$ cat config.mk
export PLATFORM = ihp-sg13g2
export DESIGN_NAME = seq_divider
export DESIGN_NICKNAME = d
export VERILOG_FILES = /design/src/rtl/div_pkg.sv /design/src/rtl/div_ctrl_fsm.sv /design/src/rtl/seq_divider.sv
export SDC_FILE = /design/constraint.sdc
export NUM_CORES = 1
export LEC_CHECK = 0
export BUFFER_PORTS_ARGS = -buffer_cell sg13g2_buf_2
export CAP_MARGIN = 20
export CORE_ASPECT_RATIO = 1.2
export CORE_MARGIN = 20
export CORE_UTILIZATION = 45
export CTS_CLUSTER_SIZE = 4
export DETAILED_ROUTE_END_ITERATION = 12
export GPL_ROUTABILITY_DRIVEN = 0
export PLACE_DENSITY_LB_ADDON = 0.25
export SETUP_SLACK_MARGIN = 0.3
export SYNTH_ARGS = -nofsm -noshare
export SYNTH_HDL_FRONTEND = slang
export SYNTH_SLANG_ARGS = --single-unit
$ cat constraint.sdc
create_clock -name clk -period 3.7 [get_ports clk]
set_clock_uncertainty 0.2 [all_clocks]
set_input_delay 0.74 -clock clk [delete_from_list [all_inputs] [get_ports clk]]
set_output_delay 0.74 -clock clk [all_outputs]
set_load 0.05 [all_outputs]
$ cat src/rtl/div_pkg.sv
// Shared definitions for the sequential restoring divider: state encoding,
// default operand width and iteration counter sizing.
package div_pkg;

    localparam int unsigned DEF_WIDTH = 8;

    typedef enum logic [1:0] {
        IDLE = 2'd0,
        CALC = 2'd1,
        FIN  = 2'd2
    } state_e;

    // Counter must reach WIDTH-1 and carry one spare bit for headroom
    function automatic int unsigned cnt_width(input int unsigned w);
        return $clog2(w) + 1;
    endfunction

endpackage

$ cat src/rtl/div_ctrl_fsm.sv
// Divider controller: sequences IDLE -> CALC (WIDTH steps) -> FIN and issues
// load / shift-subtract / finish strobes to the datapath.
module div_ctrl_fsm
    import div_pkg::*;
#(
    parameter int unsigned WIDTH = DEF_WIDTH
) (
    input  logic clk,
    input  logic reset,
    input  logic start,
    input  logic div_zero_c,
    output logic ld_c,
    output logic shsub_c,
    output logic fin_c,
    output logic busy,
    output logic done
);

    localparam int unsigned CNT_W = cnt_width(WIDTH);

    state_e             state_q, state_d;
    logic [CNT_W-1:0]   count_q, count_d;
    logic               busy_q, busy_d;
    logic               done_q, done_d;

    always_ff @(posedge clk or negedge reset) begin
        if (!reset) begin
            state_q <= IDLE;
            count_q <= '0;
            busy_q  <= 1'b0;
            done_q  <= 1'b0;
        end else begin
            state_q <= state_d;
            count_q <= count_d;
            busy_q  <= busy_d;
            done_q  <= done_d;
        end
    end

    // fin_c marks the edge entering FIN, when the datapath captures results
    always_comb begin
        state_d = state_q;
        count_d = count_q;
        ld_c    = 1'b0;
        shsub_c = 1'b0;
        fin_c   = 1'b0;
        case (state_q)
            IDLE: begin
                if (start) begin
                    ld_c    = 1'b1;
                    count_d = '0;
                    if (div_zero_c) begin
                        state_d = FIN;
                        fin_c   = 1'b1;
                    end else begin
                        state_d = CALC;
                    end
                end
            end
            CALC: begin
                shsub_c = 1'b1;
                count_d = count_q + CNT_W'(1);
                if (count_q == CNT_W'(WIDTH - 1)) begin
                    state_d = FIN;
                    fin_c   = 1'b1;
                end
            end
            FIN:     state_d = IDLE;
            default: state_d = IDLE;
        endcase
        busy_d = (state_d != IDLE);
        done_d = (state_d == FIN);
    end

    assign busy = busy_q;
    assign done = done_q;

endmodule

$ cat src/rtl/seq_divider.sv
// Sequential unsigned restoring divider: one quotient bit per clock, results
// registered on entry to FIN and held until the next completion.
module seq_divider
    import div_pkg::*;
#(
    parameter int unsigned WIDTH = DEF_WIDTH
) (
    input  logic             clk,
    input  logic             reset,
    input  logic             start,
    input  logic [WIDTH-1:0] dividend,
    input  logic [WIDTH-1:0] divisor,
    output logic             busy,
    output logic             done,
    output logic [WIDTH-1:0] quotient,
    output logic [WIDTH-1:0] remainder,
    output logic             div_by_zero
);

    localparam int unsigned AW = WIDTH + 1;

    logic             ld_c, shsub_c, fin_c, div_zero_c;
    logic [AW-1:0]    a_q, a_d;
    logic [WIDTH-1:0] q_q, q_d;
    logic [WIDTH-1:0] d_q, d_d;
    logic [WIDTH-1:0] quot_q, quot_d;
    logic [WIDTH-1:0] rem_q, rem_d;
    logic             dz_q, dz_d;
    logic [AW:0]      t_a;
    logic [WIDTH-1:0] t_q;
    logic             ge;

    assign div_zero_c = (divisor == '0);

    div_ctrl_fsm #(.WIDTH(WIDTH)) u_ctrl (
        .clk        (clk),
        .reset      (reset),
        .start      (start),
        .div_zero_c (div_zero_c),
        .ld_c       (ld_c),
        .shsub_c    (shsub_c),
        .fin_c      (fin_c),
        .busy       (busy),
        .done       (done)
    );

    always_ff @(posedge clk or negedge reset) begin
        if (!reset) begin
            a_q    <= '0;
            q_q    <= '0;
            d_q    <= '0;
            quot_q <= '0;
            rem_q  <= '0;
            dz_q   <= 1'b0;
        end else begin
            a_q    <= a_d;
            q_q    <= q_d;
            d_q    <= d_d;
            quot_q <= quot_d;
            rem_q  <= rem_d;
            dz_q   <= dz_d;
        end
    end

    // Shift {A,Q} left one place; the extra top bit keeps the compare exact
    assign t_a = {a_q, q_q[WIDTH-1]};
    assign t_q = {q_q[WIDTH-2:0], 1'b0};
    assign ge  = (t_a >= {2'b00, d_q});

    always_comb begin
        a_d    = a_q;
        q_d    = q_q;
        d_d    = d_q;
        quot_d = quot_q;
        rem_d  = rem_q;
        dz_d   = dz_q;
        if (ld_c) begin
            a_d = '0;
            q_d = dividend;
            d_d = divisor;
            if (div_zero_c) begin
                quot_d = '1;
                rem_d  = dividend;
                dz_d   = 1'b1;
            end
        end else if (shsub_c) begin
            if (ge) begin
                a_d = AW'(t_a - {2'b00, d_q});
            end else begin
                a_d = AW'(t_a);
            end
            q_d = {t_q[WIDTH-1:1], ge};
            if (fin_c) begin
                quot_d = q_d;
                rem_d  = a_d[WIDTH-1:0];
                dz_d   = 1'b0;
            end
        end
    end

    assign quotient    = quot_q;
    assign remainder   = rem_q;
    assign div_by_zero = dz_q;

endmodule

Word-level counts from Yosys, hierarchy flattened
Cells that the tools add are included.
W data, S select, Z words.
{ "classes": {"n_eq_ne": 5, "order_cmp": 1, "reduce_logical": 8, "n_addsub": 2, "muxes": 30} }
{ "ops": {"columns": ["cell", "n"], "rows": [
  ["$mux W8", 10],
  ["$mux W9", 3],
  ["$ge A10 B8 Y1", 1],
  ["$mux W1", 10],
  ["$sub A9 B8 Y9", 1],
  ["$logic_not A8 Y1", 1],
  ["$pmux W4 S2", 1],
  ["$reduce_bool A2 Y1", 4],
  ["$mux W2", 3],
  ["$add A4 B1 Y4 const B", 1],
  ["$eq A4 B3 Y1 const B", 1],
  ["$mux W4", 1],
  ["$pmux W2 S2", 1],
  ["$reduce_and A3 Y1", 1],
  ["$eq A2 B1 Y1 const B", 1],
  ["$eq A2 B2 Y1 const B", 1],
  ["$logic_not A2 Y1", 1],
  ["$ne A2 B1 Y1 const B", 1],
  ["$ne A2 B2 Y1 const B", 1],
  ["$pmux W1 S2", 1],
  ["$reduce_and A2 Y1", 1]
]} }
{ "totals": {"register_bits": 50, "wordCells": 56, "inputBits": 19, "output_inout_bits": 19} }

Depth between registers and ports, before layout
Gate-level depths: netlist of run 1.
{ "depth": {"ltp_word": 7, "ltp_mapped": 9, "depth_no_buf": 7} }

By module
A second synthesis of run 1 with hierarchy kept.
{ "hier_totals": {"cells_unflattened": 293, "hier_area_um2": 4877.1} }
{ "by_module_without_submodules": {"columns": ["mod", "seq_area_each_um2", "cells_each", "instances", "area_per_inst_um2"], "rows": [
  ["seq_divider", 2057.5, 262, 1, 4318.2],
  ["div_ctrl_fsm", 342.9, 31, 1, 558.8]
]} }

Worst setup path before layout of run 1
No wires, ideal clock.
{ "synth_timing": {"path_type": "input -> register", "from": "in divisor[2]", "to": "reg rem_q[2], in the netlist remainder[2]", "arrival_ns": 1.609, "setup_ns": 0.124, "n_path_buf": 1, "path_stages": 7, "setup_slack_ns": 1.767, "path_cell_list": "nor4_1 > nand2_1 > nor2_1 > nor2_1 > buf_1 > a22oi_1 > o21ai_1"} }
{ "synth_via": {"elab_chain_len": 6} }
{ "synth_rtl": {"columns": ["element", "line", "rtl"], "rows": [
  ["from (decl)", "seq_divider.sv:12", "input logic [WIDTH-1:0] divisor,"],
  ["$logic_not A8 Y1 (*)", "seq_divider.sv:33", "assign div_zero_c = (divisor == '0);"],
  ["$mux W1", "div_ctrl_fsm.sv:52", "if (div_zero_c) begin"],
  ["$mux W1", "div_ctrl_fsm.sv:49", "if (start) begin"],
  ["$pmux W1 S2", "div_ctrl_fsm.sv:47", "case (state_q)"],
  ["$reduce_bool A2 Y1 (no source line)", null, null],
  ["$reduce_and A3 Y1 (no source line) (*)", null, null],
  ["to (signal assigned)", "seq_divider.sv:60", "rem_q <= rem_d;"],
  ["to (decl)", "seq_divider.sv:27", "logic [WIDTH-1:0] rem_q, rem_d;"]
]} }
Every way passes the cells marked *; elsewhere a longest branch is shown, timed or not.
A chain may end at the register's enable or synchronous reset.

Worst setup path after layout of run 1
{ "layout_timing": {"from": "in divisor[6]", "to": "reg rem_q[6], in the netlist remainder[6]"} }
The elaborated chain is that of the path after synthesis.

==> results of run 1 <==
-- area by class of cell --
type | count | area [sq um] | share of cell area
multi-input cells | 196 | 1970 | 0.379
clock inverters | 7 | 38.1 | 0.00735
repair buffers | 59 | 495 | 0.0955
flip-flops and latches | 49 | 2400 | 0.463
clock buffers | 9 | 131 | 0.0252
inverters | 28 | 154 | 0.0297
-- power by group through the flow --
stage | registers [mW] | clock network [mW] | logic [mW]
final | 1.18 | 0.215 | 1.00
after CTS | 1.18 | 0.220 | 1.00
after global routing | 1.20 | 0.239 | 1.10
after floorplan | 1.28 | 0 | 0.637
after global placement | 1.18 | 0 | 0.982
after detailed placement | 1.19 | 0 | 0.995
-- flip-flops by register name, summed over array words and instances (netlist names) --
register,count
a_q,9
quotient,8
q_q,8
div_by_zero,1
u_ctrl.busy,1
u_ctrl.state_q,1
u_ctrl.count_q,4
u_ctrl.done,1
d_q,8
remainder,8
-- cell families after synthesis --
kind of cell / count (synthesis) / synth area share
and+or+nand+nor: 92 / 0.181
AOI/OAI and AO/OA: 89 / 0.193
DFF: 49 / 0.519
buffers and inverters: 40 / 0.0561
xor gates and xnor gates: 11 / 0.0345
muxes: 4 / 0.0161
-- per-layer routing --
layer	track usage	vias to the layer above	share of wire
Metal4	0	0	0.039
Metal3	0.101	71	0.45
Metal5	0	-	0
Metal2	0.167	1014	0.51
Metal1	-	1165	-
-- worst paths after layout --
kind	startpoint	endpoint	slack [ns]	cells after the start
max	divisor[6]	remainder[6]$_DFFE_PN0P_	1.55	8
min	quotient[6]$_DFFE_PN0P_	quotient[6]$_DFFE_PN0P_	0.09	2
max reg2reg	d_q[0]$_DFFE_PN0P_	a_q[5]$_DFFE_PN0P_	1.65	8
min reg2reg	quotient[6]$_DFFE_PN0P_	quotient[6]$_DFFE_PN0P_	0.09	2
max in group asynchronous	reset	q_q[6]$_DFFE_PN0P_	2.05	4
min in group asynchronous	reset	a_q[2]$_DFFE_PN0P_	0.50	1
-- layout by cell type, fill, tap and decap left out, drive strengths merged --
cell,count
a22oi,22
mux2,4
nor2,18
buf,68
o21ai,41
nor2b,5
dfrbpq,49
nand4,6
xnor2,6
a221oi,6
nand2,21
or4,2
nor4,3
nor3,5
and3,2
or2,3
a21o,4
nand3b,2
or3,2
a21oi,16
nand3,8
inv,35
xor2,5
and2,3
nand2b,10
and4,2
-- metrics by stage --
| stage | worst slack, ns | cells | cell area [sq um] | hold slack, ns | power, mW |
|---|---|---|---|---|---|
| 2_1_floorplan | 1.77 | 285 | 4630 | 0.0763 | 1.92 |
| 3_3_place_gp | 1.42 | 332 | 5020 | 0.0755 | 2.16 |
| 3_5_place_dp | 1.30 | 332 | 5020 | 0.0821 | 2.18 |
| 4_1_cts | 1.56 | 348 | 5190 | 0.0965 | 2.40 |
| 5_1_grt | 1.46 | 348 | 5190 | 0.109 | 2.54 |
| 6_report | 1.55 | 348 | 5190 | 0.0939 | 2.40 |
-- tightest hold or removal path, stage by stage (launching register included) --
cell	delay, ns
dfrbpq_1	0.18
inv_1	0.03
a22oi_1	0.04
==> reports/results.tsv, run 1 <==
metric	value	unit
status	completed	
first-pass GRT wire length	14300	um
Worst EP required	3.62	ns
most frequent cell after synthesis	dfrbpq_1	
most frequent CP cell	nor2_1	
leakage	307	nW
minimum clock period	2.15	ns
area grow syn2layout	12.1	%
TritonCTS buffer count	9	
Hold Violations, Final	0	
max-fanout violation count	0	
Metal3 wire length	4090	um
Starting Density	0.474	
post-synthesis net count	304	
Slew HR	0.819	
Worst-Margin Slew	0.453	ns
Yosys top cell by area	dfrbpq_1	
layout filler cell count	568	
Die Span Y	151	um
Max Fclk	0.464	GHz
HP Class	flip-flop to flip-flop	
Tcrit/Tclk final	0.582	
Slew Viols, Final	0	
DRC	0	
Antenna Cells	0	
initial antenna violation count	0	
post-route setup TNS	0	ns
Setup Fix Bufs, Post-CTS	0	
aggregate global routing overflow	0	
synth top area cells	dfrbpq_1 (52%), o21ai_1 (8.0%), a22oi_1 (5.2%)	
Routed WL per cell	26.2	um
Worst-Skew Late Latency	0.24	ns
Max VDD drop	4.76	mV
Cells after Synth	285	
clock buffer depth	2	
DP HPWL	7200	um
sequential-to-total area share from yosys stat	0.519	
Cell Area, Synth	4630	sq um
Buf/Inv on CP	2	
Metal2 Wirelength	4670	um
syn_area_per_cell	16.2	sq um
Seq pwr share	0.491	
post-CTS resize count	0	
CP Cell Sequence	buf_2 -> nor4_1 -> nand2_1 -> nor2_1 -> nor2_1 -> buf_1 -> a221oi_1 -> nand3b_1	
Gate power share	0.419	
Primary FF master, synth	dfrbpq_1	
crit path kind	input pin to flip-flop	
vias in the first global route	2291	
Metal4 WL	351	um
RSZ-0062 raised after global routing	no	
Worst setup EP type	flip-flop	
CTS sink count	49	
Max Cap Violations	0	
Die Span X	133	um
Arrival @ worst endpoint	2.07	ns
setup violators final	0	
most frequent cells after synthesis	dfrbpq_1 (49), o21ai_1 (41), inv_1 (27)	
Routed Antenna Nets	0	
pin count of the biggest net entering global routing	9	
TritonCTS clock tree	done	
IO buf count	37	
switching portion of total power	0.363	
total die area	20000	sq um
hold_buf cts	0	
vias per cell	6.47	
Netlist cell types	34	
CP max FO	8	
# rows	28	
slowest stage cell, crit path	nor2_1	
Yosys top cell area share	0.519	
Final Net Count	362	
H-tree levels	3	
Core Region	9750	sq um
crit start category	input pin	
total number of vias	2250	
drt total wl	9110	um
Syn. warnings	1	
io pins	38	
share of cells above drive strength 1	0.149	
clock slew at reported path FFs	0.05	ns
final core utilization	0.532	
CTS Root Buffer Type	buf_4	
CP max stage delay	0.27	ns
sw power	0.871	mW
Yosys reg bits	49	
Crit path max-delay family	simple AND/OR/NAND/NOR gates	
internal power	1.53	mW
gr usage total	0.0648	
Clk pwr share	0.090	
tap cells	0	
Pre-antenna DRT Iters	4	
power per cell area	462	nW/um^2
DR iter-0 viols	143	
No activity file was read; power rests on OpenSTA's default activity.
==> run 2, diff against run 1 <==
==> constraint.sdc (replaced) <==
create_clock -name clk -period 2.2 [get_ports clk]
set_clock_uncertainty 0.2 [all_clocks]
set_input_delay 0.44 -clock clk [delete_from_list [all_inputs] [get_ports clk]]
set_output_delay 0.44 -clock clk [all_outputs]
set_load 0.05 [all_outputs]
==> run 2 against run 1 <==
  * Core utilization is 0.61 points higher
  * Cell count is 2.0% higher
  * Die area stayed put
  * Non-clock buffer count is 7 higher
  * Global-route usage is 0.093 points lower
  * Register-to-register slack worse by 1.2 ns
  * Wire length is 1.6% lower
  * Clock power is 68% higher
  * Sequential share of layout area is 0.53 points lower
  * Worst hold slack worse by 0.0042 ns
==> reports/results.tsv, run 2 (synthesized netlist as in run 1, its figures left out) <==
metric	value	unit	change
Max Cap Violations	0		unchanged
post-route setup TNS	0	ns	unchanged
Largest Register	a_q		
initial antenna violation count	0		unchanged
Hold Slack	0.0898	ns	-0.00416 ns
Max VDD drop	10.4	mV	+120%
io pins	38		unchanged
HP Class	flip-flop to flip-flop		
Worst setup EP type	flip-flop		
Crit. Startpoint	d_q[0]$_DFFE_PN0P_		
vias in the first global route	2284		-0.31%
H-tree levels	3		unchanged
crit path kind	flip-flop to flip-flop		
Final Net Count	369		+1.9%
drt total wl	8970	um	-1.6%
Core Region	9750	sq um	unchanged
aggregate global routing overflow	0		unchanged
Routed WL per cell	25.3	um	-3.5%
DRC	0		unchanged
final instance area	5250	sq um	+1.2%
min-delay src	quotient[4]$_DFFE_PN0P_		
TritonCTS buffer count	9		unchanged
Worst EP required	2.12	ns	-1.50 ns
Max Fclk	0.566	GHz	
R2R depth	8		unchanged
grt Metal2 use	0.169		+0.00171
Die Span X	133	um	unchanged
RR Startpoint	d_q[0]$_DFFE_PN0P_		
most frequent cells in the layout	dfrbpq_1 (49), o21ai_1 (41), buf_2 (38), inv_1 (34), buf_1 (28)		
flop2flop setup slack	0.43	ns	-1.22 ns
pin count of the biggest net entering global routing	9		unchanged
power per cell area	769	nW/um^2	+66%
GRT Metal4 Usage	0		unchanged
CTS sink count	49		unchanged
CTS Root Buffer Type	buf_4		
DP HPWL	7110	um	-1.3%
IO buf count	37		unchanged
Die Span Y	151	um	unchanged
clock buffer depth	2		unchanged
commonest non-fill, non-tap cell in the layout	dfrbpq_1		
status	completed		
setup violators final	0		unchanged
clock slew at reported path FFs	0.05	ns	about the same
Pre-antenna DRT Iters	4		unchanged
Tcrit/Tclk final	0.804		
max-fanout violation count	0		unchanged
TritonCTS clock tree	done		
tap cells	0		unchanged
Metal3 Use GR	0.0967		-0.00442
RSZ-0062 raised after global routing	no		
leakage	304	nW	-1.1%
Routed Antenna Nets	0		unchanged
Antenna Cells	0		unchanged
Arrival @ worst endpoint	1.68	ns	-0.39 ns
Worst-Margin Slew	0.302	ns	-0.151 ns
area grow syn2layout	13.4	%	
Slew Viols, Final	0		unchanged
total number of vias	2232		-0.80%
gr usage total	0.0638		-0.000927
CP max FO	5		-3
DR iter-0 viols	138		-3.5%
vias per cell	6.29		-2.8%
hold depth	2		unchanged
dpl cell area	5050	sq um	+0.58%
first-pass GRT wire length	14200	um	-0.71%
max reg flops	9		unchanged
share of cells above drive strength 1	0.152		+0.00269
total die area	20000	sq um	unchanged
Slew HR	0.880		+0.0602
minimum clock period	1.77	ns	
Hold Violations, Final	0		unchanged
gr busiest metal	Metal2		
# rows	28		unchanged
crit start category	flip-flop		
Worst-Skew Late Latency	0.24	ns	about the same
Starting Density	0.474		unchanged
## run 2: changes by cell type in the layout (fill, tap and decap cells not counted)
cell    previous run  this run
nor3_2             1         2
buf_1             22        28
buf_2             37        38
nor3_1             4         3
## run 2: worst paths after layout
path	to
max in group asynchronous	a_q[8]$_DFFE_PN0P_
max	a_q[7]$_DFFE_PN0P_
max reg2reg	a_q[7]$_DFFE_PN0P_
min	quotient[4]$_DFFE_PN0P_
min in group asynchronous	q_q[1]$_DFFE_PN0P_
min reg2reg	quotient[4]$_DFFE_PN0P_
## run 2: cell type report
class | count | area [sq um]
repair buffers | 66 | 548
fillers | 565 | 4510
clock buffers | 9 | 131
clock inverters | 7 | 38.1
flip-flops and latches | 49 | 2400
multi-input cells | 196 | 1970
inverters | 28 | 154
## run 2: critical path, stage by stage, from the launching register on
cell	delay (ns)
dfrbpq_1	0.21
nor2b_2	0.15
o21ai_1	0.14
a221oi_1	0.30
a21o_1	0.16
a221oi_1	0.14
buf_1	0.11
o21ai_1	0.08
and4_1	0.17
## run 2: timing repair
| item | in CTS | in global routing |
|---|---|---|
| endpoints found under the setup margin | 0 | 8 |
| setup buffers | 0 | 3 |
| hold buffers | 0 | 0 |
| gates resized for setup | 0 | 2 |
| endpoints found under the hold margin | 0 | 0 |
## run 2: where the power goes
group | internal [mW] | switching (mW) | total, mW
sequential | 1.77 | 0.210 | 1.98
clock | 0.160 | 0.201 | 0.362
combinational | 0.659 | 1.03 | 1.69
total | 2.59 | 1.44 | 4.03
## run 2: per-stage QoR
stage / instances / util / total power [mW] / setup WS [ns]
floorplan: 285 / - / 3.23 / 0.567
global placement: 336 / 0.517 / 3.63 / 0.377
detailed placement: 336 / 0.517 / 3.66 / 0.354
CTS: 352 / 0.535 / 4.03 / 0.381
global route: 355 / 0.538 / 4.29 / 0.301
finish: 355 / 0.538 / 4.03 / 0.432
## run 2: metal layers
| layer | routed length, um | vias up |
|---|---|---|
| Metal1 | - | 1177 |
| Metal2 | 4860 | 1014 |
| Metal3 | 3930 | 37 |
| Metal4 | 150 | 4 |
| Metal5 | 30 | - |
